The PDK used here is ASAP7 with modified .lib files: the timing, capacitance and power values were changed, while the .lef, .gds and wire RC files are unchanged. All results below are for the modified .lib, and differ from what the original PDK gives.

==> config.mk <==
export PLATFORM = asap7
export DESIGN_NAME = frame_buffer_reader_flat
export DESIGN_NICKNAME = d
export VERILOG_FILES = /design/src/rtl/frame_buffer_reader_if.sv /design/src/rtl/frame_buffer_reader.sv /design/src/flat_wrapper.sv
export SDC_FILE = /design/constraint.sdc
export NUM_CORES = 1
export LEC_CHECK = 0
export BUFFER_PORTS_ARGS = -buffer_cell BUFx2_ASAP7_75t_R
export CAP_MARGIN = 30
export CORE_ASPECT_RATIO = 0.7
export CORE_MARGIN = 3
export CORE_UTILIZATION = 59
export CORNER = TC
export DETAILED_ROUTE_END_ITERATION = 16
export GPL_TIMING_DRIVEN = 1
export HOLD_SLACK_MARGIN = 12.0
export PLACE_DENSITY = 0.85
export SLEW_MARGIN = 30
export SYNTH_ARGS = -nofsm -noshare
export SYNTH_HDL_FRONTEND = slang
export SYNTH_SLANG_ARGS = --single-unit
export TC_NLDM_LIB_FILES = /design/modified/asap7sc7p5t_AO_RVT_TT_nldm_211120.lib /design/modified/asap7sc7p5t_INVBUF_RVT_TT_nldm_220122.lib /design/modified/asap7sc7p5t_OA_RVT_TT_nldm_211120.lib /design/modified/asap7sc7p5t_SIMPLE_RVT_TT_nldm_211120.lib /design/modified/asap7sc7p5t_SEQ_RVT_TT_nldm_220123.lib
export TNS_END_PERCENT = 100
==> constraint.sdc <==
# times in ps, capacitances in fF
create_clock -name clk -period 470 [get_ports clk]
set_input_delay 47 -clock clk [delete_from_list [all_inputs] [get_ports clk]]
set_output_delay 47 -clock clk [all_outputs]
set_load 1 [all_outputs]
==> src/rtl/frame_buffer_reader_if.sv <==
// Frame buffer read side bundle: buffer read port plus the VGA connector.
//   addr_out    - buffer read address (reader -> buffer)
//   data_in     - buffer read data, one clock after addr_out (buffer -> reader)
//   vga_rgb     - RGB332 pixel to the DAC
//   hsync/vsync - active-low sync pulses
//   de          - display enable, high on active pixels
//   frame_start - one-clock pulse aligned with output pixel (0,0)
// The master modport is the reader; the slave modport is the buffer/connector side.
interface frame_buffer_reader_if #(
  parameter int AW = 15,
  parameter int DW = 8
);
  logic [AW-1:0] addr_out;
  logic [DW-1:0] data_in;
  logic [DW-1:0] vga_rgb;
  logic          hsync;
  logic          vsync;
  logic          de;
  logic          frame_start;

  modport master (
    output addr_out, vga_rgb, hsync, vsync, de, frame_start,
    input  data_in
  );

  modport slave (
    input  addr_out, vga_rgb, hsync, vsync, de, frame_start,
    output data_in
  );
endinterface

==> src/rtl/frame_buffer_reader.sv <==
// Read-side controller for the dual-port frame buffer.
// Generates VGA timing from the pixel clock, scans the stored image upscaled
// by pixel/line replication (2**SCALE_SH in both axes) and registers the
// returned pixel into the VGA output. Sync, enable and frame_start travel
// alongside the pixel so every output is registered and mutually aligned,
// three clocks after the counters reach the corresponding position.
// Ports:
//   clk - pixel clock, also clocks the buffer read port
//   rst - asynchronous reset, active-low
//   bus - frame_buffer_reader_if.master (buffer read port + VGA outputs)
module frame_buffer_reader #(
  parameter int AW       = 15,
  parameter int DW       = 8,
  parameter int IMG_W    = 160,
  parameter int IMG_H    = 120,
  parameter int SCALE_SH = 2,
  parameter int H_ACTIVE = 640,
  parameter int H_FP     = 16,
  parameter int H_SYNC   = 96,
  parameter int H_BP     = 48,
  parameter int V_ACTIVE = 480,
  parameter int V_FP     = 10,
  parameter int V_SYNC   = 2,
  parameter int V_BP     = 33
) (
  input  logic                   clk,
  input  logic                   rst,
  frame_buffer_reader_if.master  bus
);

  localparam int H_TOTAL = H_ACTIVE + H_FP + H_SYNC + H_BP;
  localparam int V_TOTAL = V_ACTIVE + V_FP + V_SYNC + V_BP;
  localparam int HW      = $clog2(H_TOTAL);
  localparam int VW      = $clog2(V_TOTAL);
  // Stored-image column/row index widths; indices outside the active area
  // may truncate but their address is forced to zero anyway.
  localparam int CW      = $clog2(IMG_W);
  localparam int RW      = $clog2(IMG_H);

  localparam logic [HW-1:0] H_MAX  = HW'(H_TOTAL - 1);
  localparam logic [HW-1:0] H_ACT  = HW'(H_ACTIVE);
  localparam logic [HW-1:0] H_SS   = HW'(H_ACTIVE + H_FP);
  localparam logic [HW-1:0] H_SE   = HW'(H_ACTIVE + H_FP + H_SYNC);
  localparam logic [VW-1:0] V_MAX  = VW'(V_TOTAL - 1);
  localparam logic [VW-1:0] V_ACT  = VW'(V_ACTIVE);
  localparam logic [VW-1:0] V_SS   = VW'(V_ACTIVE + V_FP);
  localparam logic [VW-1:0] V_SE   = VW'(V_ACTIVE + V_FP + V_SYNC);

  logic [HW-1:0] h_cnt_q, h_cnt_d;
  logic [VW-1:0] v_cnt_q, v_cnt_d;

  logic          act_p0, hs_p0, vs_p0, fs_p0;
  logic [CW-1:0] col_p0;
  logic [RW-1:0] row_p0;
  logic [AW-1:0] addr_p0;

  logic [AW-1:0] addr_p1_q, addr_p1_d;
  logic          act_p1_q, act_p1_d;
  logic          hs_p1_q, hs_p1_d;
  logic          vs_p1_q, vs_p1_d;
  logic          fs_p1_q, fs_p1_d;

  logic          act_p2_q, act_p2_d;
  logic          hs_p2_q, hs_p2_d;
  logic          vs_p2_q, vs_p2_d;
  logic          fs_p2_q, fs_p2_d;

  logic [DW-1:0] rgb_p3_q, rgb_p3_d;
  logic          de_p3_q, de_p3_d;
  logic          hsync_p3_q, hsync_p3_d;
  logic          vsync_p3_q, vsync_p3_d;
  logic          fs_p3_q, fs_p3_d;

  always_comb begin
    // Stage 0: raster counters and position decode
    h_cnt_d = h_cnt_q + HW'(1);
    v_cnt_d = v_cnt_q;
    if (h_cnt_q == H_MAX) begin
      h_cnt_d = '0;
      v_cnt_d = (v_cnt_q == V_MAX) ? '0 : v_cnt_q + VW'(1);
    end

    act_p0  = (h_cnt_q < H_ACT) && (v_cnt_q < V_ACT);
    hs_p0   = !((h_cnt_q >= H_SS) && (h_cnt_q < H_SE));
    vs_p0   = !((v_cnt_q >= V_SS) && (v_cnt_q < V_SE));
    fs_p0   = (h_cnt_q == '0) && (v_cnt_q == '0);
    col_p0  = CW'(h_cnt_q >> SCALE_SH);
    row_p0  = RW'(v_cnt_q >> SCALE_SH);
    // Dropping the low SCALE_SH bits is what replicates pixels and lines.
    addr_p0 = AW'(row_p0) * AW'(IMG_W) + AW'(col_p0);

    // Stage 1: buffer address issued, control copied
    addr_p1_d = act_p0 ? addr_p0 : '0;
    act_p1_d  = act_p0;
    hs_p1_d   = hs_p0;
    vs_p1_d   = vs_p0;
    fs_p1_d   = fs_p0;

    // Stage 2: buffer returns data_in; control delayed to match
    act_p2_d  = act_p1_q;
    hs_p2_d   = hs_p1_q;
    vs_p2_d   = vs_p1_q;
    fs_p2_d   = fs_p1_q;

    // Stage 3: registered VGA outputs; blanking never shows RAM contents
    rgb_p3_d   = act_p2_q ? bus.data_in : '0;
    de_p3_d    = act_p2_q;
    hsync_p3_d = hs_p2_q;
    vsync_p3_d = vs_p2_q;
    fs_p3_d    = fs_p2_q;
  end

  always_ff @(posedge clk or negedge rst) begin
    if (!rst) begin
      h_cnt_q    <= '0;
      v_cnt_q    <= '0;
      addr_p1_q  <= '0;
      act_p1_q   <= 1'b0;
      hs_p1_q    <= 1'b1;
      vs_p1_q    <= 1'b1;
      fs_p1_q    <= 1'b0;
      act_p2_q   <= 1'b0;
      hs_p2_q    <= 1'b1;
      vs_p2_q    <= 1'b1;
      fs_p2_q    <= 1'b0;
      rgb_p3_q   <= '0;
      de_p3_q    <= 1'b0;
      hsync_p3_q <= 1'b1;
      vsync_p3_q <= 1'b1;
      fs_p3_q    <= 1'b0;
    end else begin
      h_cnt_q    <= h_cnt_d;
      v_cnt_q    <= v_cnt_d;
      addr_p1_q  <= addr_p1_d;
      act_p1_q   <= act_p1_d;
      hs_p1_q    <= hs_p1_d;
      vs_p1_q    <= vs_p1_d;
      fs_p1_q    <= fs_p1_d;
      act_p2_q   <= act_p2_d;
      hs_p2_q    <= hs_p2_d;
      vs_p2_q    <= vs_p2_d;
      fs_p2_q    <= fs_p2_d;
      rgb_p3_q   <= rgb_p3_d;
      de_p3_q    <= de_p3_d;
      hsync_p3_q <= hsync_p3_d;
      vsync_p3_q <= vsync_p3_d;
      fs_p3_q    <= fs_p3_d;
    end
  end

  assign bus.addr_out    = addr_p1_q;
  assign bus.vga_rgb     = rgb_p3_q;
  assign bus.de          = de_p3_q;
  assign bus.hsync       = hsync_p3_q;
  assign bus.vsync       = vsync_p3_q;
  assign bus.frame_start = fs_p3_q;

endmodule
==> src/flat_wrapper.sv <==
// flat-port wrapper written by rule: the top's interface ports become plain ports
module frame_buffer_reader_flat 
#(
  parameter int AW       = 15,
  parameter int DW       = 8,
  parameter int IMG_W    = 160,
  parameter int IMG_H    = 120,
  parameter int SCALE_SH = 2,
  parameter int H_ACTIVE = 640,
  parameter int H_FP     = 16,
  parameter int H_SYNC   = 96,
  parameter int H_BP     = 48,
  parameter int V_ACTIVE = 480,
  parameter int V_FP     = 10,
  parameter int V_SYNC   = 2,
  parameter int V_BP     = 33
)
  (clk, rst, bus_addr_out, bus_vga_rgb, bus_hsync, bus_vsync, bus_de, bus_frame_start, bus_data_in);
  frame_buffer_reader_if #(.AW(AW), .DW(DW)) bus_i ();
  input  logic clk;
  input  logic rst;
  output wire logic [$bits(bus_i.addr_out)-1:0] bus_addr_out;
  output wire logic [$bits(bus_i.vga_rgb)-1:0] bus_vga_rgb;
  output wire logic [$bits(bus_i.hsync)-1:0] bus_hsync;
  output wire logic [$bits(bus_i.vsync)-1:0] bus_vsync;
  output wire logic [$bits(bus_i.de)-1:0] bus_de;
  output wire logic [$bits(bus_i.frame_start)-1:0] bus_frame_start;
  input wire logic [$bits(bus_i.data_in)-1:0] bus_data_in;
  assign bus_addr_out = bus_i.addr_out;
  assign bus_vga_rgb = bus_i.vga_rgb;
  assign bus_hsync = bus_i.hsync;
  assign bus_vsync = bus_i.vsync;
  assign bus_de = bus_i.de;
  assign bus_frame_start = bus_i.frame_start;
  assign bus_i.data_in = bus_data_in;
  frame_buffer_reader #(.AW(AW), .DW(DW), .IMG_W(IMG_W), .IMG_H(IMG_H), .SCALE_SH(SCALE_SH), .H_ACTIVE(H_ACTIVE), .H_FP(H_FP), .H_SYNC(H_SYNC), .H_BP(H_BP), .V_ACTIVE(V_ACTIVE), .V_FP(V_FP), .V_SYNC(V_SYNC), .V_BP(V_BP)) u_core (.clk(clk), .rst(rst), .bus(bus_i));
endmodule
==> asap7_excerpts/config.mk <==
# From asap7/config.mk (excerpt)
# A value set with ?= is a default, which the design's own settings replace.
export DONT_USE_CELLS          = *x1p*_ASAP7* *xp*_ASAP7*
export DONT_USE_CELLS          += SDF* ICG*
export MIN_ROUTING_LAYER       ?= M2
export MIN_CLK_ROUTING_LAYER   ?= M4
export MAX_ROUTING_LAYER       ?= M7
==> asap7_excerpts/tech.lef <==
# From asap7/lef/asap7_tech_1x_201209.lef (excerpt)
LAYER M2
  TYPE ROUTING ;
  DIRECTION HORIZONTAL ;
  WIDTH 0.018 ;
  PITCH 0.045 0.036 ;
END M2
LAYER M3
  TYPE ROUTING ;
  DIRECTION VERTICAL ;
  PITCH 0.036 ;
  WIDTH 0.018 ;
END M3
LAYER M4
  TYPE ROUTING ;
  DIRECTION HORIZONTAL ;
  PITCH 0.048 ;
  WIDTH 0.024 ;
END M4
LAYER M5
  TYPE ROUTING ;
  DIRECTION VERTICAL ;
  PITCH 0.048 ;
  WIDTH 0.024 ;
END M5
LAYER M6
  TYPE ROUTING ;
  DIRECTION HORIZONTAL ;
  PITCH 0.064 ;
  WIDTH 0.032 ;
END M6
LAYER M7
  TYPE ROUTING ;
  DIRECTION VERTICAL ;
  PITCH 0.064 ;
  WIDTH 0.032 ;
  TYPE ROUTING ;
  DIRECTION VERTICAL ;
END M7
# From asap7/lef/asap7sc7p5t_28_R_1x_220121a.lef (excerpt)
SITE asap7sc7p5t
  CLASS CORE ;
  SIZE 0.054 BY 0.270 ;
END asap7sc7p5t
==> asap7_excerpts/setRC.tcl <==
# From asap7/setRC.tcl (excerpt)
# Resistance in kohm and capacitance in fF, per um of wire. Final timing uses extracted values instead.
set_layer_rc -layer M2 -resistance 4.62311E-02 -capacitance 1.84542E-01
set_layer_rc -layer M3 -resistance 3.63251E-02 -capacitance 1.53955E-01
set_layer_rc -layer M4 -resistance 2.03083E-02 -capacitance 1.89434E-01
set_layer_rc -layer M5 -resistance 1.93005E-02 -capacitance 1.71593E-01
set_layer_rc -layer M6 -resistance 1.18619E-02 -capacitance 1.76146E-01
set_layer_rc -layer M7 -resistance 1.25311E-02 -capacitance 1.47030E-01
set_wire_rc -signal -resistance 3.23151E-02 -capacitance 1.73323E-01
set_wire_rc -clock -resistance 5.13971E-02 -capacitance 1.44549E-01
==> asap7_excerpts/modified/cells.lib <==
/* modified .lib (not the original values) */
/* An excerpt, not the whole library; the values are the modified ones that the flow read. Cells:
   for some kinds of gate, the type with the most instances after synthesis of the first run. Some
   cells of the worst setup path after synthesis of the first run are included. Delay tables are
   given for some arcs of that path, cut to the rows and columns near its slews and loads. Where
   several tables fit an arc's edges, the slowest sets its delay; tables that set no delay on this
   path are left out. The other tables are samples, cut to their first index points. Units and
   nominal conditions, the same in each file, are given once. Everything else is left out. */
/* /design/modified/asap7sc7p5t_AO_RVT_TT_nldm_211120.lib (modified) */
library (asap7sc7p5t_AO_RVT_TT_nldm_211120) {
  delay_model : table_lookup;
  capacitive_load_unit (1,ff);
  leakage_power_unit : "1pW";
  time_unit : "1ps";
  voltage_unit : "1V";
  nom_voltage : 0.7;
  lu_table_template (delay_template_7x7_x1) {
    variable_1 : input_net_transition;
    variable_2 : total_output_net_capacitance;
  }
  cell (AO21x1_ASAP7_75t_R) {
    area : 0.08748;
    leakage_power () {
      value : 101.92;
    }
    pin (Y) {
      direction : output;
      function : "(A1 * A2) + (B)";
      max_capacitance : 46.08;
      timing () {
        related_pin : "A1";
        timing_sense : positive_unate;
        timing_type : combinational;
        cell_rise (delay_template_7x7_x1) {
          index_1 ("5, 10, 20");
          index_2 ("0.72, 1.44");
          values ( \
            "16.1554, 19.3262", \
            "17.2288, 20.3982", \
            "19.2007, 22.3734" \
          );
        }
      }
    }
    pin (A1) {
      direction : input;
      capacitance : 0.517103;
    }
    pin (A2) {
      direction : input;
      capacitance : 0.530119;
    }
    pin (B) {
      direction : input;
      capacitance : 0.530785;
    }
  }
}
/* /design/modified/asap7sc7p5t_INVBUF_RVT_TT_nldm_220122.lib (modified) */
library (asap7sc7p5t_INVBUF_RVT_TT_nldm_211120) {
  lu_table_template (delay_template_7x7_x1) {
    variable_1 : input_net_transition;
    variable_2 : total_output_net_capacitance;
  }
  power_lut_template (power_template_7x7_x1) {
    variable_1 : input_transition_time;
    variable_2 : total_output_net_capacitance;
  }
  cell (BUFx2_ASAP7_75t_R) {
    area : 0.0729;
    leakage_power () {
      value : 106.412;
    }
    pin (Y) {
      direction : output;
      function : "A";
      max_capacitance : 92.16;
      timing () {
        related_pin : "A";
        timing_sense : positive_unate;
        timing_type : combinational;
        cell_fall (delay_template_7x7_x1) {
          index_1 ("5, 10, 20, 40");
          index_2 ("1.44, 2.88, 5.76, 11.52");
          values ( \
            "11.6355, 13.5562, 16.8717, 22.969", \
            "12.6972, 14.6316, 17.9475, 24.0451", \
            "15.0156, 16.896, 20.1698, 26.3316", \
            "19.0709, 21.0556, 24.3846, 30.5067" \
          );
        }
      }
    }
    pin (A) {
      direction : input;
      capacitance : 0.411395;
    }
  }
  cell (INVx1_ASAP7_75t_R) {
    area : 0.04374;
    leakage_power () {
      value : 73.1571;
    }
    pin (Y) {
      direction : output;
      function : "!A";
      max_capacitance : 46.08;
      timing () {
        related_pin : "A";
        timing_sense : negative_unate;
        timing_type : combinational;
        cell_rise (delay_template_7x7_x1) {
          index_1 ("5, 10, 20");
          index_2 ("0.72, 1.44");
          values ( \
            "3.72986, 5.31428", \
            "4.69765, 6.27259", \
            "6.26033, 8.24504" \
          );
        }
      }
      internal_power () {
        related_pin : "A";
        rise_power (power_template_7x7_x1) {
          index_1 ("5, 10");
          index_2 ("0.72, 1.44, 2.88");
          values ( \
            "0.132518, 0.135985, 0.138328", \
            "0.126698, 0.129969, 0.130971" \
          );
        }
      }
    }
    pin (A) {
      direction : input;
      capacitance : 0.632327;
    }
  }
}
/* /design/modified/asap7sc7p5t_OA_RVT_TT_nldm_211120.lib (modified) */
library (asap7sc7p5t_OA_RVT_TT_nldm_211120) {
  lu_table_template (delay_template_7x7_x1) {
    variable_1 : input_net_transition;
    variable_2 : total_output_net_capacitance;
  }
  cell (OA21x2_ASAP7_75t_R) {
    area : 0.10206;
    leakage_power () {
      value : 211.608;
    }
    pin (Y) {
      direction : output;
      function : "(A1 * B) + (A2 * B)";
      max_capacitance : 92.16;
      timing () {
        related_pin : "A1";
        timing_sense : positive_unate;
        timing_type : combinational;
        cell_rise (delay_template_7x7_x1) {
          index_1 ("5, 10, 20");
          index_2 ("1.44, 2.88, 5.76");
          values ( \
            "18.3004, 21.5, 27.0536", \
            "19.6199, 22.8174, 28.3641", \
            "22.4919, 25.6409, 31.1973" \
          );
        }
      }
    }
    pin (A1) {
      direction : input;
      capacitance : 0.404919;
    }
    pin (A2) {
      direction : input;
      capacitance : 0.42697;
    }
    pin (B) {
      direction : input;
      capacitance : 0.418037;
    }
  }
}
/* /design/modified/asap7sc7p5t_SIMPLE_RVT_TT_nldm_211120.lib (modified) */
library (asap7sc7p5t_SIMPLE_RVT_TT_nldm_211120) {
  lu_table_template (delay_template_7x7_x1) {
    variable_1 : input_net_transition;
    variable_2 : total_output_net_capacitance;
  }
  power_lut_template (power_template_7x7_x1) {
    variable_1 : input_transition_time;
    variable_2 : total_output_net_capacitance;
  }
  cell (AND2x2_ASAP7_75t_R) {
    area : 0.08748;
    leakage_power () {
      value : 140.799;
    }
    pin (Y) {
      direction : output;
      function : "(A * B)";
      max_capacitance : 92.16;
      timing () {
        related_pin : "A";
        timing_sense : positive_unate;
        timing_type : combinational;
        cell_rise (delay_template_7x7_x1) {
          index_1 ("5, 10");
          index_2 ("1.44, 2.88, 5.76");
          values ( \
            "20.2102, 23.937, 30.4119", \
            "21.47, 25.1856, 31.6854" \
          );
        }
      }
    }
    pin (A) {
      direction : input;
      capacitance : 0.473659;
    }
    pin (B) {
      direction : input;
      capacitance : 0.515796;
    }
  }
  cell (FAx1_ASAP7_75t_R) {
    area : 0.20412;
    leakage_power () {
      value : 235.53;
    }
    pin (CON) {
      direction : output;
      function : "(!A * !B) + (!A * !CI) + (!B * !CI)";
      max_capacitance : 46.08;
      timing () {
        related_pin : "CI";
        timing_sense : negative_unate;
        timing_type : combinational;
        when : "(!A * B)";
        cell_rise (delay_template_7x7_x1) {
          index_1 ("5, 10, 20");
          index_2 ("0.72, 1.44, 2.88");
          values ( \
            "18.3439, 24.1152, 35.4221", \
            "19.8716, 25.6188, 36.935", \
            "22.8594, 28.693, 39.9937" \
          );
        }
      }
    }
    pin (SN) {
      direction : output;
      function : "(A * B * !CI) + (A * !B * CI) + (!A * B * CI) + (!A * !B * !CI)";
      max_capacitance : 46.08;
    }
    pin (A) {
      direction : input;
      capacitance : 2.00966;
    }
    pin (B) {
      direction : input;
      capacitance : 2.19638;
    }
    pin (CI) {
      direction : input;
      capacitance : 1.64391;
    }
  }
  cell (NAND2x1_ASAP7_75t_R) {
    area : 0.08748;
    leakage_power () {
      value : 62.0401;
    }
    pin (Y) {
      direction : output;
      function : "(!A) + (!B)";
      max_capacitance : 46.08;
      timing () {
        related_pin : "A";
        timing_sense : negative_unate;
        timing_type : combinational;
        cell_fall (delay_template_7x7_x1) {
          index_1 ("10, 20");
          index_2 ("0.72, 1.44, 2.88");
          values ( \
            "8.63608, 10.7218, 14.8058", \
            "10.424, 12.8781, 17.2359" \
          );
        }
      }
    }
    pin (A) {
      direction : input;
      capacitance : 1.0892;
    }
    pin (B) {
      direction : input;
      capacitance : 1.08936;
    }
  }
  cell (NOR2x1_ASAP7_75t_R) {
    area : 0.08748;
    leakage_power () {
      value : 100.117;
    }
    pin (Y) {
      direction : output;
      function : "(!A * !B)";
      max_capacitance : 46.08;
      timing () {
        related_pin : "A";
        timing_sense : negative_unate;
        timing_type : combinational;
        cell_rise (delay_template_7x7_x1) {
          index_1 ("10, 20, 40, 80");
          index_2 ("0.72, 1.44, 2.88");
          values ( \
            "7.28277, 9.19235, 12.9442", \
            "8.89489, 11.0198, 14.7917", \
            "11.0446, 13.6042, 18.0516", \
            "13.7613, 17.1552, 22.7489" \
          );
        }
      }
    }
    pin (A) {
      direction : input;
      capacitance : 1.11151;
    }
    pin (B) {
      direction : input;
      capacitance : 1.12907;
    }
  }
  cell (OR3x1_ASAP7_75t_R) {
    area : 0.08748;
    leakage_power () {
      value : 104.714;
    }
    pin (Y) {
      direction : output;
      function : "(A) + (B) + (C)";
      max_capacitance : 46.08;
      timing () {
        related_pin : "C";
        timing_sense : positive_unate;
        timing_type : combinational;
        cell_fall (delay_template_7x7_x1) {
          index_1 ("5, 10, 20");
          index_2 ("0.72, 1.44");
          values ( \
            "20.9704, 23.6518", \
            "21.8055, 24.5031", \
            "23.3719, 26.0657" \
          );
        }
      }
    }
    pin (A) {
      direction : input;
      capacitance : 0.567849;
    }
    pin (B) {
      direction : input;
      capacitance : 0.53094;
    }
    pin (C) {
      direction : input;
      capacitance : 0.531214;
    }
  }
  cell (TIEHIx1_ASAP7_75t_R) {
    area : 0.04374;
    leakage_power () {
      value : 0.596246;
    }
    pin (H) {
      direction : output;
      function : "1";
    }
  }
  cell (XNOR2x2_ASAP7_75t_R) {
    area : 0.16038;
    leakage_power () {
      value : 281.479;
    }
    pin (Y) {
      direction : output;
      function : "(A * B) + (!A * !B)";
      max_capacitance : 92.16;
      timing () {
        related_pin : "B";
        timing_sense : negative_unate;
        timing_type : combinational;
        when : "!A";
        cell_fall (delay_template_7x7_x1) {
          index_1 ("10, 20");
          index_2 ("1.44, 2.88");
          values ( \
            "32.0518, 35.3102", \
            "34.4144, 37.6947" \
          );
        }
      }
      internal_power () {
        related_pin : "B";
        when : "!A";
        rise_power (power_template_7x7_x1) {
          index_1 ("5, 10, 20");
          index_2 ("1.44, 2.88");
          values ( \
            "0.347681, 0.353246", \
            "0.34487, 0.350204", \
            "0.34073, 0.346065" \
          );
        }
      }
    }
    pin (A) {
      direction : input;
      capacitance : 0.904569;
    }
    pin (B) {
      direction : input;
      capacitance : 0.874524;
    }
  }
}
/* /design/modified/asap7sc7p5t_SEQ_RVT_TT_nldm_220123.lib (modified) */
library (asap7sc7p5t_SEQ_RVT_TT_nldm_220123) {
  lu_table_template (delay_template_7x7) {
    variable_1 : input_net_transition;
    variable_2 : total_output_net_capacitance;
  }
  power_lut_template (passive_power_template_7x1) {
    variable_1 : input_transition_time;
  }
  cell (DFFASRHQNx1_ASAP7_75t_R) {
    area : 0.37908;
    leakage_power () {
      value : 328.953;
    }
    pin (QN) {
      direction : output;
      function : "IQN";
      max_capacitance : 46.08;
      timing () {
        related_pin : "CLK";
        timing_sense : non_unate;
        timing_type : rising_edge;
        cell_fall (delay_template_7x7) {
          index_1 ("5, 10");
          index_2 ("1.44, 2.88");
          values ( \
            "57.5517, 66.5439", \
            "59.2593, 68.2559" \
          );
        }
      }
    }
    pin (CLK) {
      direction : input;
      capacitance : 0.384206;
      internal_power () {
        when : "(!D * !RESETN * !SETN * !QN)";
        rise_power (passive_power_template_7x1) {
          index_1 ("5, 10");
          values ( \
            "0.264344, 0.261467" \
          );
        }
      }
    }
    pin (D) {
      direction : input;
      capacitance : 0.466194;
    }
    pin (RESETN) {
      direction : input;
      capacitance : 0.614026;
    }
    pin (SETN) {
      direction : input;
      capacitance : 0.895944;
    }
    ff (IQN,IQNN) {
      clear : "!SETN";
      clocked_on : "CLK";
      next_state : "!D";
      preset : "!RESETN";
    }
  }
}
# results with the modified .lib
=== Yosys cells after proc, flatten, opt, wreduce, memory -nomap -nowiden ===
Index checks and enable logic that the tools add are counted.

* Bits in registers: 55
* Input bits: 10
* Output and inout port bits: 27
* Logic and storage cells: 40

* Add/sub/neg operators: 3
* Multiply operators: 1
* Order comparisons: 6
* Equal/unequal tests: 2
* Mux-type cells: 4
* Reductions and logical operators: 8

{| class="wikitable"
|+ Operators with widths
! cell !! count
|-
| adder 10 x 1 -> 10 bit (second input constant) || 2
|-
| == test 10 bit (second input constant) || 2
|-
| logical NOT 10 bit || 2
|-
| less-than comparator 10 bit (second input constant) || 2
|-
| less-than comparator 10 x 9 -> 1 bit (second input constant) || 2
|-
| two-way mux 10 bit || 2
|-
| adder 15 x 8 -> 15 bit || 1
|-
| two-way mux 15 bit || 1
|-
| greater-or-equal comparator 10 bit (second input constant) || 1
|-
| greater-or-equal comparator 10 x 9 -> 1 bit (second input constant) || 1
|-
| multiplier 7 x 3 -> 10 bit (second input constant) || 1
|-
| two-way mux 8 bit || 1
|-
| logical AND 1 bit || 4
|-
| logical NOT 1 bit || 2
|}

=== Logic depth before layout (Yosys ltp) ===
Gate-level depths: netlist of the first run.

* Depth after elaboration: 3
* Mapped depth: 13
* Depth with buffers taken out: 10

=== Worst setup path before layout of the first run ===
OpenSTA, ideal clock, no wires.

* Path kind: flip-flop to flip-flop
* Start: reg u_core.v_cnt_q[4]
* End: reg u_core.addr_p1_q[13] (netlist: u_core.bus.addr_out[13])
* Library setup time: 21.3 ps
* Arrival time: 344.3 ps
* Required time: 448.7 ps
* Slack: 104.4 ps
* Cell stages (with the launch flop): 14
* Path buffers: 3
* Clock period less this slack: 365.6 ps
* Cells stage by stage: DFFASRHQNx1 > BUFx2 > OR2x2 > BUFx2 > FAx1 > BUFx2 > XNOR2x2 > XNOR2x2 > NAND2x1 > OR3x1 > OR3x1 > NOR3x1 > FAx1 > NOR2x1

* Word-level cells in the longest chain between the ends: 3
* Elaborated cells between the ends (all ways): 5
* Classes of those cells: add/sub (1); mul (1); order compare (1); mux (1); reduce/logical (1)

{| class="wikitable"
|+ RTL lines
! item !! line !! RTL
|-
| from (decl) || frame_buffer_reader.sv:50 || <nowiki>logic [VW-1:0] v_cnt_q, v_cnt_d;</nowiki>
|-
| from (signal assigned) || frame_buffer_reader.sv:133 || <nowiki>v_cnt_q <= v_cnt_d;</nowiki>
|-
| multiplier 7 x 3 -> 10 bit or less-than comparator 10 x 9 -> 1 bit (tied branches) || frame_buffer_reader.sv:90, frame_buffer_reader.sv:83 ||
|-
| adder 15 x 8 -> 15 bit or logical AND 1 bit (tied branches) || frame_buffer_reader.sv:90, frame_buffer_reader.sv:83 ||
|-
| two-way mux 15 bit * || frame_buffer_reader.sv:93 || <nowiki>addr_p1_d = act_p0 ? addr_p0 : '0;</nowiki>
|-
| net u_core.addr_p1_d[13] || frame_buffer_reader.sv:57 || <nowiki>logic [AW-1:0] addr_p1_q, addr_p1_d;</nowiki>
|-
| to (signal assigned) || frame_buffer_reader.sv:134 || <nowiki>addr_p1_q <= addr_p1_d;</nowiki>
|-
| to (decl) || frame_buffer_reader.sv:57 ||
|}

Mark *: on every way through the listed nets, which the timed path passes. The rest lies on a longest branch.
A chain may end at the register's enable or synchronous reset.

=== Worst setup path in the final report of the first run ===
Same ends and word-level chain as after synthesis.

=== Cells and area after synthesis of the first run, for the excerpt's cell types ===
{| class="wikitable"
|+ Cells by type
! cell type !! count !! area (um^2)
|-
| DFFASRHQNx1 || 55 || 20.849
|-
| INVx1 || 50 || 2.187
|-
| AND2x2 || 20 || 1.750
|-
| BUFx2 || 20 || 1.458
|-
| NOR2x1 || 17 || 1.487
|-
| OR3x1 || 16 || 1.400
|-
| XNOR2x2 || 12 || 1.925
|-
| OA21x2 || 10 || 1.021
|-
| AO21x1 || 8 || 0.700
|-
| FAx1 || 4 || 0.816
|-
| NAND2x1 || 4 || 0.350
|-
| TIEHIx1 || 1 || 0.044
|-
| other types (18) || 65 || 8.077
|-
| total || 282 || 42.063
|}

=== Worst setup path after synthesis of the first run, arc by arc ===
OpenSTA, ideal clock, no wires.

* Path kind: flip-flop to flip-flop
* Clock arrival at the launching flip-flop: 0.0 ps

{| class="wikitable"
|+ Arcs
! cell type !! timing arc !! edges !! slew at the input (ps) !! load capacitance (fF) !! cell delay (ps)
|-
| DFFASRHQNx1 || CLK to QN || rise to fall || 0.0 || 2.42 || 62.0
|-
| BUFx2 || A to Y || fall to fall || 34.5 || 6.45 || 24.0
|-
| OR2x2 || B to Y || fall to fall || 16.6 || 0.41 || 17.8
|-
| BUFx2 || A to Y || fall to fall || 5.8 || 2.17 || 12.8
|-
| FAx1 || CI to CON || fall to rise || 7.6 || 0.41 || 16.7
|-
| BUFx2 || A to Y || rise to rise || 34.8 || 4.70 || 21.1
|-
| XNOR2x2 || B to Y || rise to fall || 15.7 || 0.78 || 31.9
|-
| XNOR2x2 || B to Y || fall to rise || 8.8 || 3.06 || 29.7
|-
| NAND2x1 || A to Y || rise to fall || 17.4 || 0.53 || 9.3
|-
| OR3x1 || C to Y || fall to fall || 8.1 || 1.06 || 22.8
|-
| OR3x1 || C to Y || fall to fall || 10.8 || 1.37 || 24.4
|-
| NOR3x1 || C to Y || fall to rise || 12.3 || 2.20 || 13.2
|-
| FAx1 || B to SN || rise to fall || 23.4 || 1.11 || 49.3
|-
| NOR2x1 || A to Y || fall to rise || 33.9 || 0.47 || 9.5
|}

* Arrival time: 344.3 ps
* Required time: 448.7 ps
* Slack: 104.4 ps

# results with the modified .lib
==> metrics.txt, run 1 <==
outcome=finished clean; xor/xnor share of the synthesized area=8.423%; Compound-Gate Fraction of Synth Area=9.913%; HPWL Detailed=roughly 560 um; DRT iter0 DRCs=77; CTS sink cnt=55; Post-synth top cells=DFFASRHQNx1, INVx1, AND2x2, BUFx2, NOR2x1; clock group share of total power=~37%; Netlist Area Pre-Place=between 40 and 50 sq um; Initial Util=62.04%; Critical Path Sink Type=flip-flop; Period minus WS final=381.3 ps; kind of critical path=flip-flop to flip-flop; cts bufs inserted=5; Seq pwr share=a little under 60%; path category of the worst min-delay check=input pin to flip-flop; worst r2r src=u_core.v_cnt_q[4]$_DFFE_PN0P_; Cell Int Power=roughly 0.11 mW; switching pwr=0.04722 mW; syn_area_per_cell=0.1492 sq um; most common cell in the netlist=DFFASRHQNx1; global-route wire length before repair=1094 um; hold path cells=2; htree depth=2; Clock Skews=4.593 ps; GPL Wtd Cong=about 0.55; vias in the first global route=roughly 2200; Synth Register Bits=55; CP peak stage delay=between 50 and 60 ps; Simple-Gate Fraction of Synth Area=~20%; Synth area leaders=DFFASRHQNx1, INVx1, XNOR2x2; cell taking the most area after synthesis=DFFASRHQNx1; largest family of logic cells by synthesized area=simple AND/OR/NAND/NOR gates; Worst VDD drop=roughly 0.0014 V; # Max-Cap Violations=0; r2r setup slk=~89 ps; slew margin rel.=a little under three fifths; Post-CTS Hold Buffers=0; GRT Total Usage=around 4.0%; crit path launch=u_core.v_cnt_q[4]$_DFFE_PN0P_; clock buffer depth=2; DRC Markers=0; Worst Setup EP=u_core.bus.addr_out[13]$_DFF_PN0_; top routing layer in use=M5; crit-path max FO=12; aggregate negative setup slack=0 ps; CP max stage cell=DFFASRHQNx1; Core Rows=25; wire length per cell=1.686 um; WL final=698 um; pre-CTS setup slack=90.75 ps; Ant. Diodes=0; share of cells above drive strength 1=between 30% and 40%; Fin. Hold Viols=0; Via density=between 6 and 7; CP required=between 400 and 500 ps; Netlist cell types=30; sequential share of the synthesized area=between 40% and 50%; worst skew pair latency=35 ps; share of the synthesized area in the top cell type=49.57%; max-slew violations=0; post-synthesis adder-cell area fraction=under 10%; P per Cell Area=around 3300 nW/um^2; die area=210.2 sq um; worst endpoint data arrival time=between 300 and 400 ps; sw frac=between 30 and 40%; synth warn=1; postcts setup bufs=0; Clock transition at path regs=between 30 and 40 ps; DRT antenna net count=0; startpoint types=flip-flop; die height=around 13 um; LEAKAGE=between 30 and 40 nW; capturing point of the worst reg2reg path=u_core.bus.addr_out[13]$_DFF_PN0_; CTS Root Cell=BUFx2; endpoints failing setup=0; number of gates resized after CTS=0; gate count after technology mapping=between 200 and 300; Layout area overhead=13.97%; ys async rst share=between 90% and 100%; r2r worst-path depth=11; Final period util=approximately 80%; worst setup margin=slightly below 90 ps; first-pass detailed-route iteration total=3; IO buf count=36; M2 wire length=roughly 280 um; Cell Chain, Critical Path=BUFx3 > OR2x2 > FAx1 > XNOR2x2 > XNOR2x2 > NAND2x1 > OR3x1 > OR3x1 > NOR3x1 > FAx1 > NOR2x1; M3 wire len=318 um; Overflow after GRT=0; Achievable Freq=between 2000 and 3000 MHz; Placeable Area=67.80 sq um; DR vias=2560; largest net degree at the start of global routing=56; M4 routed WL=approximately 66 um; logic gate share of total power=between 5 and 6%; RSZ-0062 raised after global routing=no; I/O pins=37; die width=approximately 16 um; TritonCTS clock tree=done; Main synth FF type=DFFASRHQNx1; nets=about 380; Worst Max-Slew Pin Slew=approximately 140 ps
-- cells by family after synthesis --
logic type / after synthesis
buf+inv: 72
fa+ha+maj: 7
xor+xnor: 22
compound gates: 36
other cells: 1
flops: 55
simple gates: 89
-- cell type report --
class                           instances  area (sq um)
Fill cell                             323         19.86
Tap cell                               50         1.458
Clock buffer                            5        0.3645
Tie cell                               55         2.406
Inverter                               50         2.187
Multi-Input combinational cell        154         17.23
Clock inverter                          3        0.2916
Sequential cell                        55         20.85
Timing Repair Buffer                   42         3.149
-- critical path, delay by kind of cell, from the launching register on --
family	cells	cell delay (ps)
xor gates and xnor gates	2	75
adders and majority gates	2	105
buffers and inverters	1	20
DFF	1	58
and+or+nand+nor	6	104
-- power groups by stage --
stage	Clock, mW	Combinational (mW)	Sequential [mW]
6_report	0.0571	0.00903	0.0904
3_5_place_dp	0	0.00902	0.0935
4_1_cts	0.0579	0.00901	0.0904
2_1_floorplan	0	0.00392	0.0935
5_1_grt	0.0620	0.00998	0.0904
3_3_place_gp	0	0.00886	0.0935
-- metal layers --
layer | vias up | GRT usage [%]
M7 | - | 0
M6 | 0 | 0
M5 | 0 | 0.9539
M4 | 24 | 1.507
M3 | 146 | 7.157
M2 | 1412 | 9.690
M1 | 978 | -
-- layout by cell type (no fill, tap or decap), drive strengths merged --
cell	instances
FA	4
AND3	10
OR4	5
MAJ	3
OA21	10
NAND3	2
NAND2	4
OR3	16
AOI211	3
XOR2	9
NOR2	17
OAI21	8
AND2	20
AND4	5
OR2	5
OA211	3
AO21	8
TIEHI	55
INV	53
AND5	1
OR5	2
AOI22	2
AOI21	1
BUF	47
NOR3	2
AO211	1
XNOR2	13
DFFASRHQN	55
-- how the worst min path moves through the flow --
stage	from	end	slack, ps
2_1_floorplan	rst	u_core.bus.hsync$_DFF_PN1_	21
3_3_place_gp	u_core.vs_p1_q$_DFF_PN1_	u_core.vs_p2_q$_DFF_PN1_	42
3_5_place_dp	u_core.act_p1_q$_DFF_PN0_	u_core.act_p2_q$_DFF_PN0_	42
4_1_cts	bus_data_in[0]	u_core.bus.vga_rgb[0]$_DFF_PN0_	20
5_1_grt	bus_data_in[0]	u_core.bus.vga_rgb[0]$_DFF_PN0_	14
6_report	bus_data_in[5]	u_core.bus.vga_rgb[5]$_DFF_PN0_	17
-- through the flow --
| step | hold slack (ps) | area (sq um) | total power [mW] | cells | utilization [%] |
|---|---|---|---|---|---|
| detailed placement | 41.98 | 47.28 | 0.1025 | 406 | 69.74 |
| global route | 13.64 | 47.94 | 0.1623 | 414 | 70.71 |
| CTS | 19.80 | 47.94 | 0.1573 | 414 | 70.71 |
| floorplan | 20.60 | 44.43 | 0.09741 | 336 | - |
| global placement | 41.88 | 47.28 | 0.1024 | 406 | 69.74 |
| finish | 16.79 | 47.94 | 0.1565 | 414 | 70.71 |
-- flip-flops by register name, summed over array words and instances, names as in the netlist, 8 cells and up --
name and count:
u_core.v_cnt_q 10, u_core.bus.vga_rgb 8, u_core.bus.addr_out 15, u_core.h_cnt_q 10
(Power assumes the default switching activity.)
==> inputs of run 2 (changes only) <==
- CORE_UTILIZATION: 59 -> 53
- PLACE_DENSITY: 0.85 -> 0.81
- clock period: 470 -> 310 ps (I/O delays scaled with it)
# results with the modified .lib
==> run 2 against run 1 <==
The run now ends with negative setup slack unresolved. Routed wire length up 7.6%. Utilization shrank 1.3 points. Clock power rose by 110%. Via count grew 5.5%. Global-route usage hardly changed. Setup slack got worse by 100 ps. Combinational power grew 95%. Die area up 6.5%. Flip-flop and latch count did not move. Clock skew shrank 0.18 ps. Highest routed layer unchanged.
==> metrics.txt, run 2 (synthesized netlist as in run 1, its figures left out) <==
path category of the worst min-delay check=input pin to flip-flop; Seq pwr share=49.7% (-8.0 points); Overflow after GRT=0 (unchanged); Clock transition at path regs=32 ps (-2 ps); HPWL Detailed=563.1 um (+0.97%); Fillers=338 (+4.6%); first-pass detailed-route iteration total=4 (+1); sw frac=26.45% (-3.7 points); Initial Util=56.61% (-5.4 points); Ant. Diodes=0 (unchanged); max-slew violations=0 (unchanged); global-route wire length before repair=1188 um (+8.6%); r2r setup slk=-13 ps (-102 ps); most frequent cells in the layout=BUFx2, DFFASRHQNx1, TIEHIx1; Cell Chain, Critical Path=OR2x2 > FAx1 > XNOR2x2 > XNOR2x2 > NAND2x1 > OR3x1 > OR3x1 > NOR3x1 > FAx1 > BUFx3 > NOR2x1; slew margin rel.=54.54% (-3.0 points); CP peak stage delay=62 ps (+4 ps); P per Cell Area=5349 nW/um^2 (+64%); Critical Path Sink Type=flip-flop; Worst Setup EP=u_core.bus.addr_out[13]$_DFF_PN0_; htree depth=2 (unchanged); WL final=751 um (+7.6%); worst r2r src=u_core.v_cnt_q[4]$_DFFE_PN0P_; # Max-Cap Violations=0 (unchanged); CP max stage cell=DFFASRHQNx1; CP required=328 ps (-159 ps); GPL Wtd Cong=0.5445 (-0.67%); worst endpoint data arrival time=341 ps (-57 ps); DR vias=2700 (+5.5%); Period minus WS final=323.3 ps (-58.01 ps); die height=13.45 um (+3.0%); Worst Max-Slew Pin Slew=145.5 ps (+9.474 ps); Clock Skews=4.410 ps (-0.1827 ps); r2r worst-path depth=11 (unchanged); worst setup margin=-13.30 ps (-102.0 ps); Core Rows=26 (+4.0%); clock group share of total power=43.9% (+7.4 points); GRT Total Usage=3.990% (+0.011 points); startpoint types=flip-flop; endpoints failing setup=1 (+1); commonest non-fill, non-tap cell in the layout=BUFx2; placed cells=427 (+5.2%); Finished Layout Cells=453 (+9.4%); wire length per cell=1.658 um (-1.7%); I/O pins=37 (unchanged); crit-path max FO=2 (-10); failing checks=negative setup slack; crit path launch=u_core.v_cnt_q[4]$_DFFE_PN0P_; die area=224.0 sq um (+6.5%); switching pwr=0.07293 mW (+54%); TritonCTS clock tree=done; nets=414 (+9.8%); Final period util=104.3% (+23 points); WP buf/inv=1 (unchanged); Worst VDD drop=0.004468 V (+230%); LEAKAGE=44.29 nW (+12%); DRC Markers=0 (unchanged); die width=16.65 um (+3.5%); capturing point of the worst reg2reg path=u_core.bus.addr_out[13]$_DFF_PN0_; CP Depth=11 (unchanged); max reg flops=15 (unchanged); DRT antenna net count=0 (unchanged); share of cells above drive strength 1=37.41% (+6.4 points); clock buffer depth=2 (unchanged); cts bufs inserted=5 (unchanged); worst skew pair latency=34 ps (about the same); hold_ws=13.90 ps (-2.886 ps); vias in the first global route=2387 (+9.0%); Layout area overhead=22.57%; DRT iter0 DRCs=84 (+9.1%); Achievable Freq=3093 MHz (+18%); number of gates resized after CTS=0 (unchanged); Via density=5.960 (-3.6%); RSZ-0062 raised after global routing=yes; kind of critical path=flip-flop to flip-flop; logic gate share of total power=6.4% (+0.6 points); largest net degree at the start of global routing=56 (unchanged); Cell Int Power=0.2028 mW (+86%); outcome=finished, violations left; delay-heaviest family, CP=simple AND/OR/NAND/NOR gates; CTS sink cnt=55 (unchanged); CTS Root Cell=BUFx2; Fin. Hold Viols=0 (unchanged); IO buf count=36 (unchanged); Placeable Area=74.30 sq um (+9.6%)
==> run 2: area by class of cell <==
type	count	area, sq um	area share [%]
tie	55	2.406	4.666
multi-input combinational	154	17.23	33.43
tap	52	1.516	2.941
timing repair buffer	79	6.153	11.93
clock buffer	6	0.8019	1.555
sequential	55	20.85	40.44
inverter	50	2.187	4.242
clock inverter	2	0.4082	0.7919
==> run 2: worst min-delay path by stage <==
stage	to	from	cells after the start
after CTS	u_core.bus.vga_rgb[6]$_DFF_PN0_	bus_data_in[6]	3
final	u_core.bus.vga_rgb[1]$_DFF_PN0_	bus_data_in[1]	3
after floorplan	u_core.bus.hsync$_DFF_PN1_	rst	0
after detailed placement	u_core.bus.frame_start$_DFF_PN0_	u_core.fs_p2_q$_DFF_PN0_	1
after global placement	u_core.fs_p2_q$_DFF_PN0_	u_core.fs_p1_q$_DFF_PN0_	1
after global routing	u_core.bus.vga_rgb[1]$_DFF_PN0_	bus_data_in[1]	3
==> run 2: metal layers <==
layer / up-vias / global-route usage, % / wire [um]
M7: - / 0 / 0
M2: 1479 / 9.991 / 315
M6: 0 / 0 / 0
M1: 1051 / - / -
M3: 151 / 7.195 / 351
M5: 0 / 1.182 / 22
M4: 19 / 1.016 / 62
==> run 2: tightest hold or removal path: stages <==
cell and delay [ps]:
BUFx2 10, BUFx2 10, AND2x2 18
==> run 2: metrics by stage <==
stage          util [%]  worst slack (ps)  total power, mW  TNS (ps)  cell area [sq um]
2_1_floorplan         -            -45.43           0.1477    -119.0              44.54
3_3_place_gp      65.95            -3.290           0.1552    -3.290              49.00
3_5_place_dp      65.95            -7.850           0.1554    -7.850              49.00
4_1_cts           68.70            -12.83           0.2754    -12.83              51.04
5_1_grt           69.39            -21.90           0.2843    -21.90              51.55
6_report          69.39            -13.30           0.2758    -13.30              51.55
==> run 2: what timing repair did <==
item                                    4_1_cts  5_1_grt
hold endpoints to repair                     38        7
setup buffers                                 2        0
gates cloned                                  0        0
hold buffers                                  9        7
pin swaps                                     2        3
endpoints found under the setup margin        2        2
==> run 2: power groups by stage <==
stage	Clock, mW	Combinational (mW)	Sequential, mW
3_3_place_gp	0	0.0134	0.142
6_report	0.121	0.0176	0.137
5_1_grt	0.128	0.0193	0.137
2_1_floorplan	0	0.00593	0.142
4_1_cts	0.123	0.0157	0.137
3_5_place_dp	0	0.0136	0.142
==> inputs of run 3 (changes only) <==
- CAP_MARGIN: 30 -> 20
- CORE_UTILIZATION: 53 -> 30
- PLACE_DENSITY: 0.81 -> 0.53
# results with the modified .lib
==> run 3 against run 2 <==
The flow still finishes with violations (negative setup slack). Final cell count grew 2.6%. First-iteration DRC count shrank 43%. Register-to-register slack is essentially flat. Utilization is 31 points lower. Largest power group unchanged.
==> metrics.txt, run 3 (synthesized netlist as in run 1, its figures left out) <==
CP max stage cell=DFFASRHQNx1; Fillers=650 (+92%); CTS Root Cell=BUFx4; Worst Max-Slew Pin Slew=147.9 ps (+2.441 ps); r2r worst-path depth=11 (unchanged); share of cells above drive strength 1=36.46% (-0.95 points); worst r2r src=u_core.v_cnt_q[2]$_DFFE_PN0P_; Critical Path Sink Type=flip-flop; HPWL Detailed=582.8 um (+3.5%); max reg flops=15 (unchanged); worst skew pair latency=36 ps (about the same); DR vias=2628 (-2.7%); cts bufs inserted=5 (unchanged); vias in the first global route=2289 (-4.1%); Layout area overhead=22.53% (about the same); die height=15.91 um (+18%); P per Cell Area=5452 nW/um^2 (+1.9%); CTS sink cnt=55 (unchanged); M2 wire length=380 um (+21%); Placeable Area=133.2 sq um (+79%); capturing point of the worst reg2reg path=u_core.bus.addr_out[13]$_DFF_PN0_; die area=320.5 sq um (+43%); GPL Wtd Cong=0.5192 (-4.6%); wire length per cell=1.617 um (-2.5%); Overflow after GRT=0 (unchanged); CP Depth=11 (unchanged); final instance area=51.54 sq um (about the same); GRT Total Usage=2.874% (-1.1 points); startpoint types=flip-flop; WL final=752 um (+0.13%); CP peak stage delay=60 ps (-3 ps); most frequent cells in the layout=DFFASRHQNx1, TIEHIx1, INVx1; Period minus WS final=322.0 ps (-1.293 ps); hold_ws=16.92 ps (+3.022 ps); htree depth=2 (unchanged); M3 wire len=297 um (-15%); kind of critical path=flip-flop to flip-flop; endpoints failing setup=1 (unchanged); M4 routed WL=55 um (-11%); # Max-Cap Violations=0 (unchanged); number of gates resized after CTS=0 (unchanged); path category of the worst min-delay check=input pin to async pin; Initial Util=31.58% (-25 points); WP buf/inv=1 (unchanged); LEAKAGE=44.10 nW (-0.44%); r2r setup slk=-12 ps (about the same); TritonCTS clock tree=done; nets=409 (-1.2%); max-slew violations=0 (unchanged); Achievable Freq=3106 MHz (+0.40%); Worst VDD drop=0.001440 V (-68%); worst setup margin=-12.01 ps (+1.293 ps); multi-input logic area=17.23 sq um (unchanged); CP required=329 ps (about the same); Clock transition at path regs=18 ps (-14 ps); Ant. Diodes=0 (unchanged); IO buf count=36 (unchanged); Cell Chain, Critical Path=OR2x2 > FAx1 > XNOR2x2 > XNOR2x2 > NAND2x1 > OR3x1 > OR3x1 > NOR3x1 > FAx1 > BUFx3 > NOR2x1; slew margin rel.=53.78% (-0.76 points); I/O pins=37 (unchanged); pre-CTS setup slack=-8.709 ps (-0.8594 ps); Reg area=20.85 sq um (unchanged); Core Rows=35 (+35%); global-route wire length before repair=1191 um (+0.25%); post-layout util=38.70% (-31 points); DRC Markers=0 (unchanged); overall power=0.2810 mW (+1.9%); crit-path max FO=2 (unchanged); clock buffer depth=2 (unchanged); failing checks=negative setup slack; first-pass detailed-route iteration total=2 (-2); DRT iter0 DRCs=48 (-43%); crit path launch=u_core.v_cnt_q[2]$_DFFE_PN0P_; Clock Skews=3.012 ps (-1.398 ps); largest net degree at the start of global routing=56 (unchanged); Area after DPL=49.79 sq um (+1.6%); RSZ-0062 raised after global routing=yes; Fin. Hold Viols=0 (unchanged); outcome=finished, violations left; die width=20.15 um (+21%); DRT antenna net count=0 (unchanged); worst endpoint data arrival time=341 ps (about the same); delay-heaviest family, CP=simple AND/OR/NAND/NOR gates; Via density=5.652 (-5.2%); Final period util=103.9% (-0.42 points)
run 3: changes by cell type in the layout (fill, tap and decap cells not counted), sizes merged:
cell,delta
BUF,-5
CKINVDC,-1
run 3: how the worst max path moves through the flow:
stage	endpoint	slack [ps]
after CTS	u_core.bus.addr_out[13]$_DFF_PN0_	-12
after floorplan	u_core.bus.addr_out[13]$_DFF_PN0_	-45
final	u_core.bus.addr_out[13]$_DFF_PN0_	-12
after global routing	u_core.bus.addr_out[13]$_DFF_PN0_	-18
after global placement	u_core.bus.addr_out[13]$_DFF_PN0_	-4
after detailed placement	u_core.bus.addr_out[13]$_DFF_PN0_	-9
run 3: power by group:
group	switching [mW]	internal (mW)
Sequential	0.000431	0.138
Clock	0.0562	0.0707
Combinational	0.00975	0.00612
run 3: metal layers:
metal	global-route usage [%]	vias up	share of wire, %
M1	-	1040	-
M2	7.697	1480	51
M3	4.418	92	39
M4	1.312	16	7.3
M5	0.6829	0	2.7
M6	0	0	0
M7	0	-	0
run 3: worst reg2reg max path: stages (launching register included):
cell and delay (ps):
DFFASRHQNx1 60, OR2x2 24, FAx1 28, XNOR2x2 38, XNOR2x2 28, NAND2x1 9
OR3x1 23, OR3x1 23, NOR3x1 13, FAx1 39, BUFx3 15, NOR2x1 6
run 3: what timing repair did:
item / CTS / global route
pin swaps: 4 / 3
hold buffers: 8 / 2
endpoints found under the setup margin: 1 / 3
hold endpoints to repair: 8 / 9
setup buffers: 1 / 1
cloned: 0 / 0
run 3: area by class of cell:
class | instances | area share (%)
Timing Repair Buffer | 74 | 11.26
Clock buffer | 6 | 1.839
Sequential cell | 55 | 40.45
Inverter | 50 | 4.243
Tap cell | 70 | 3.960
Clock inverter | 1 | 0.1414
Tie cell | 55 | 4.668
Multi-Input combinational cell | 154 | 33.44
run 3: per-stage QoR:
stage	instances	TNS (ps)
after floorplan	336	-119.0
after global placement	448	-4.131
after detailed placement	448	-8.709
after CTS	464	-15.71
after global routing	465	-23.57
final	465	-12.01
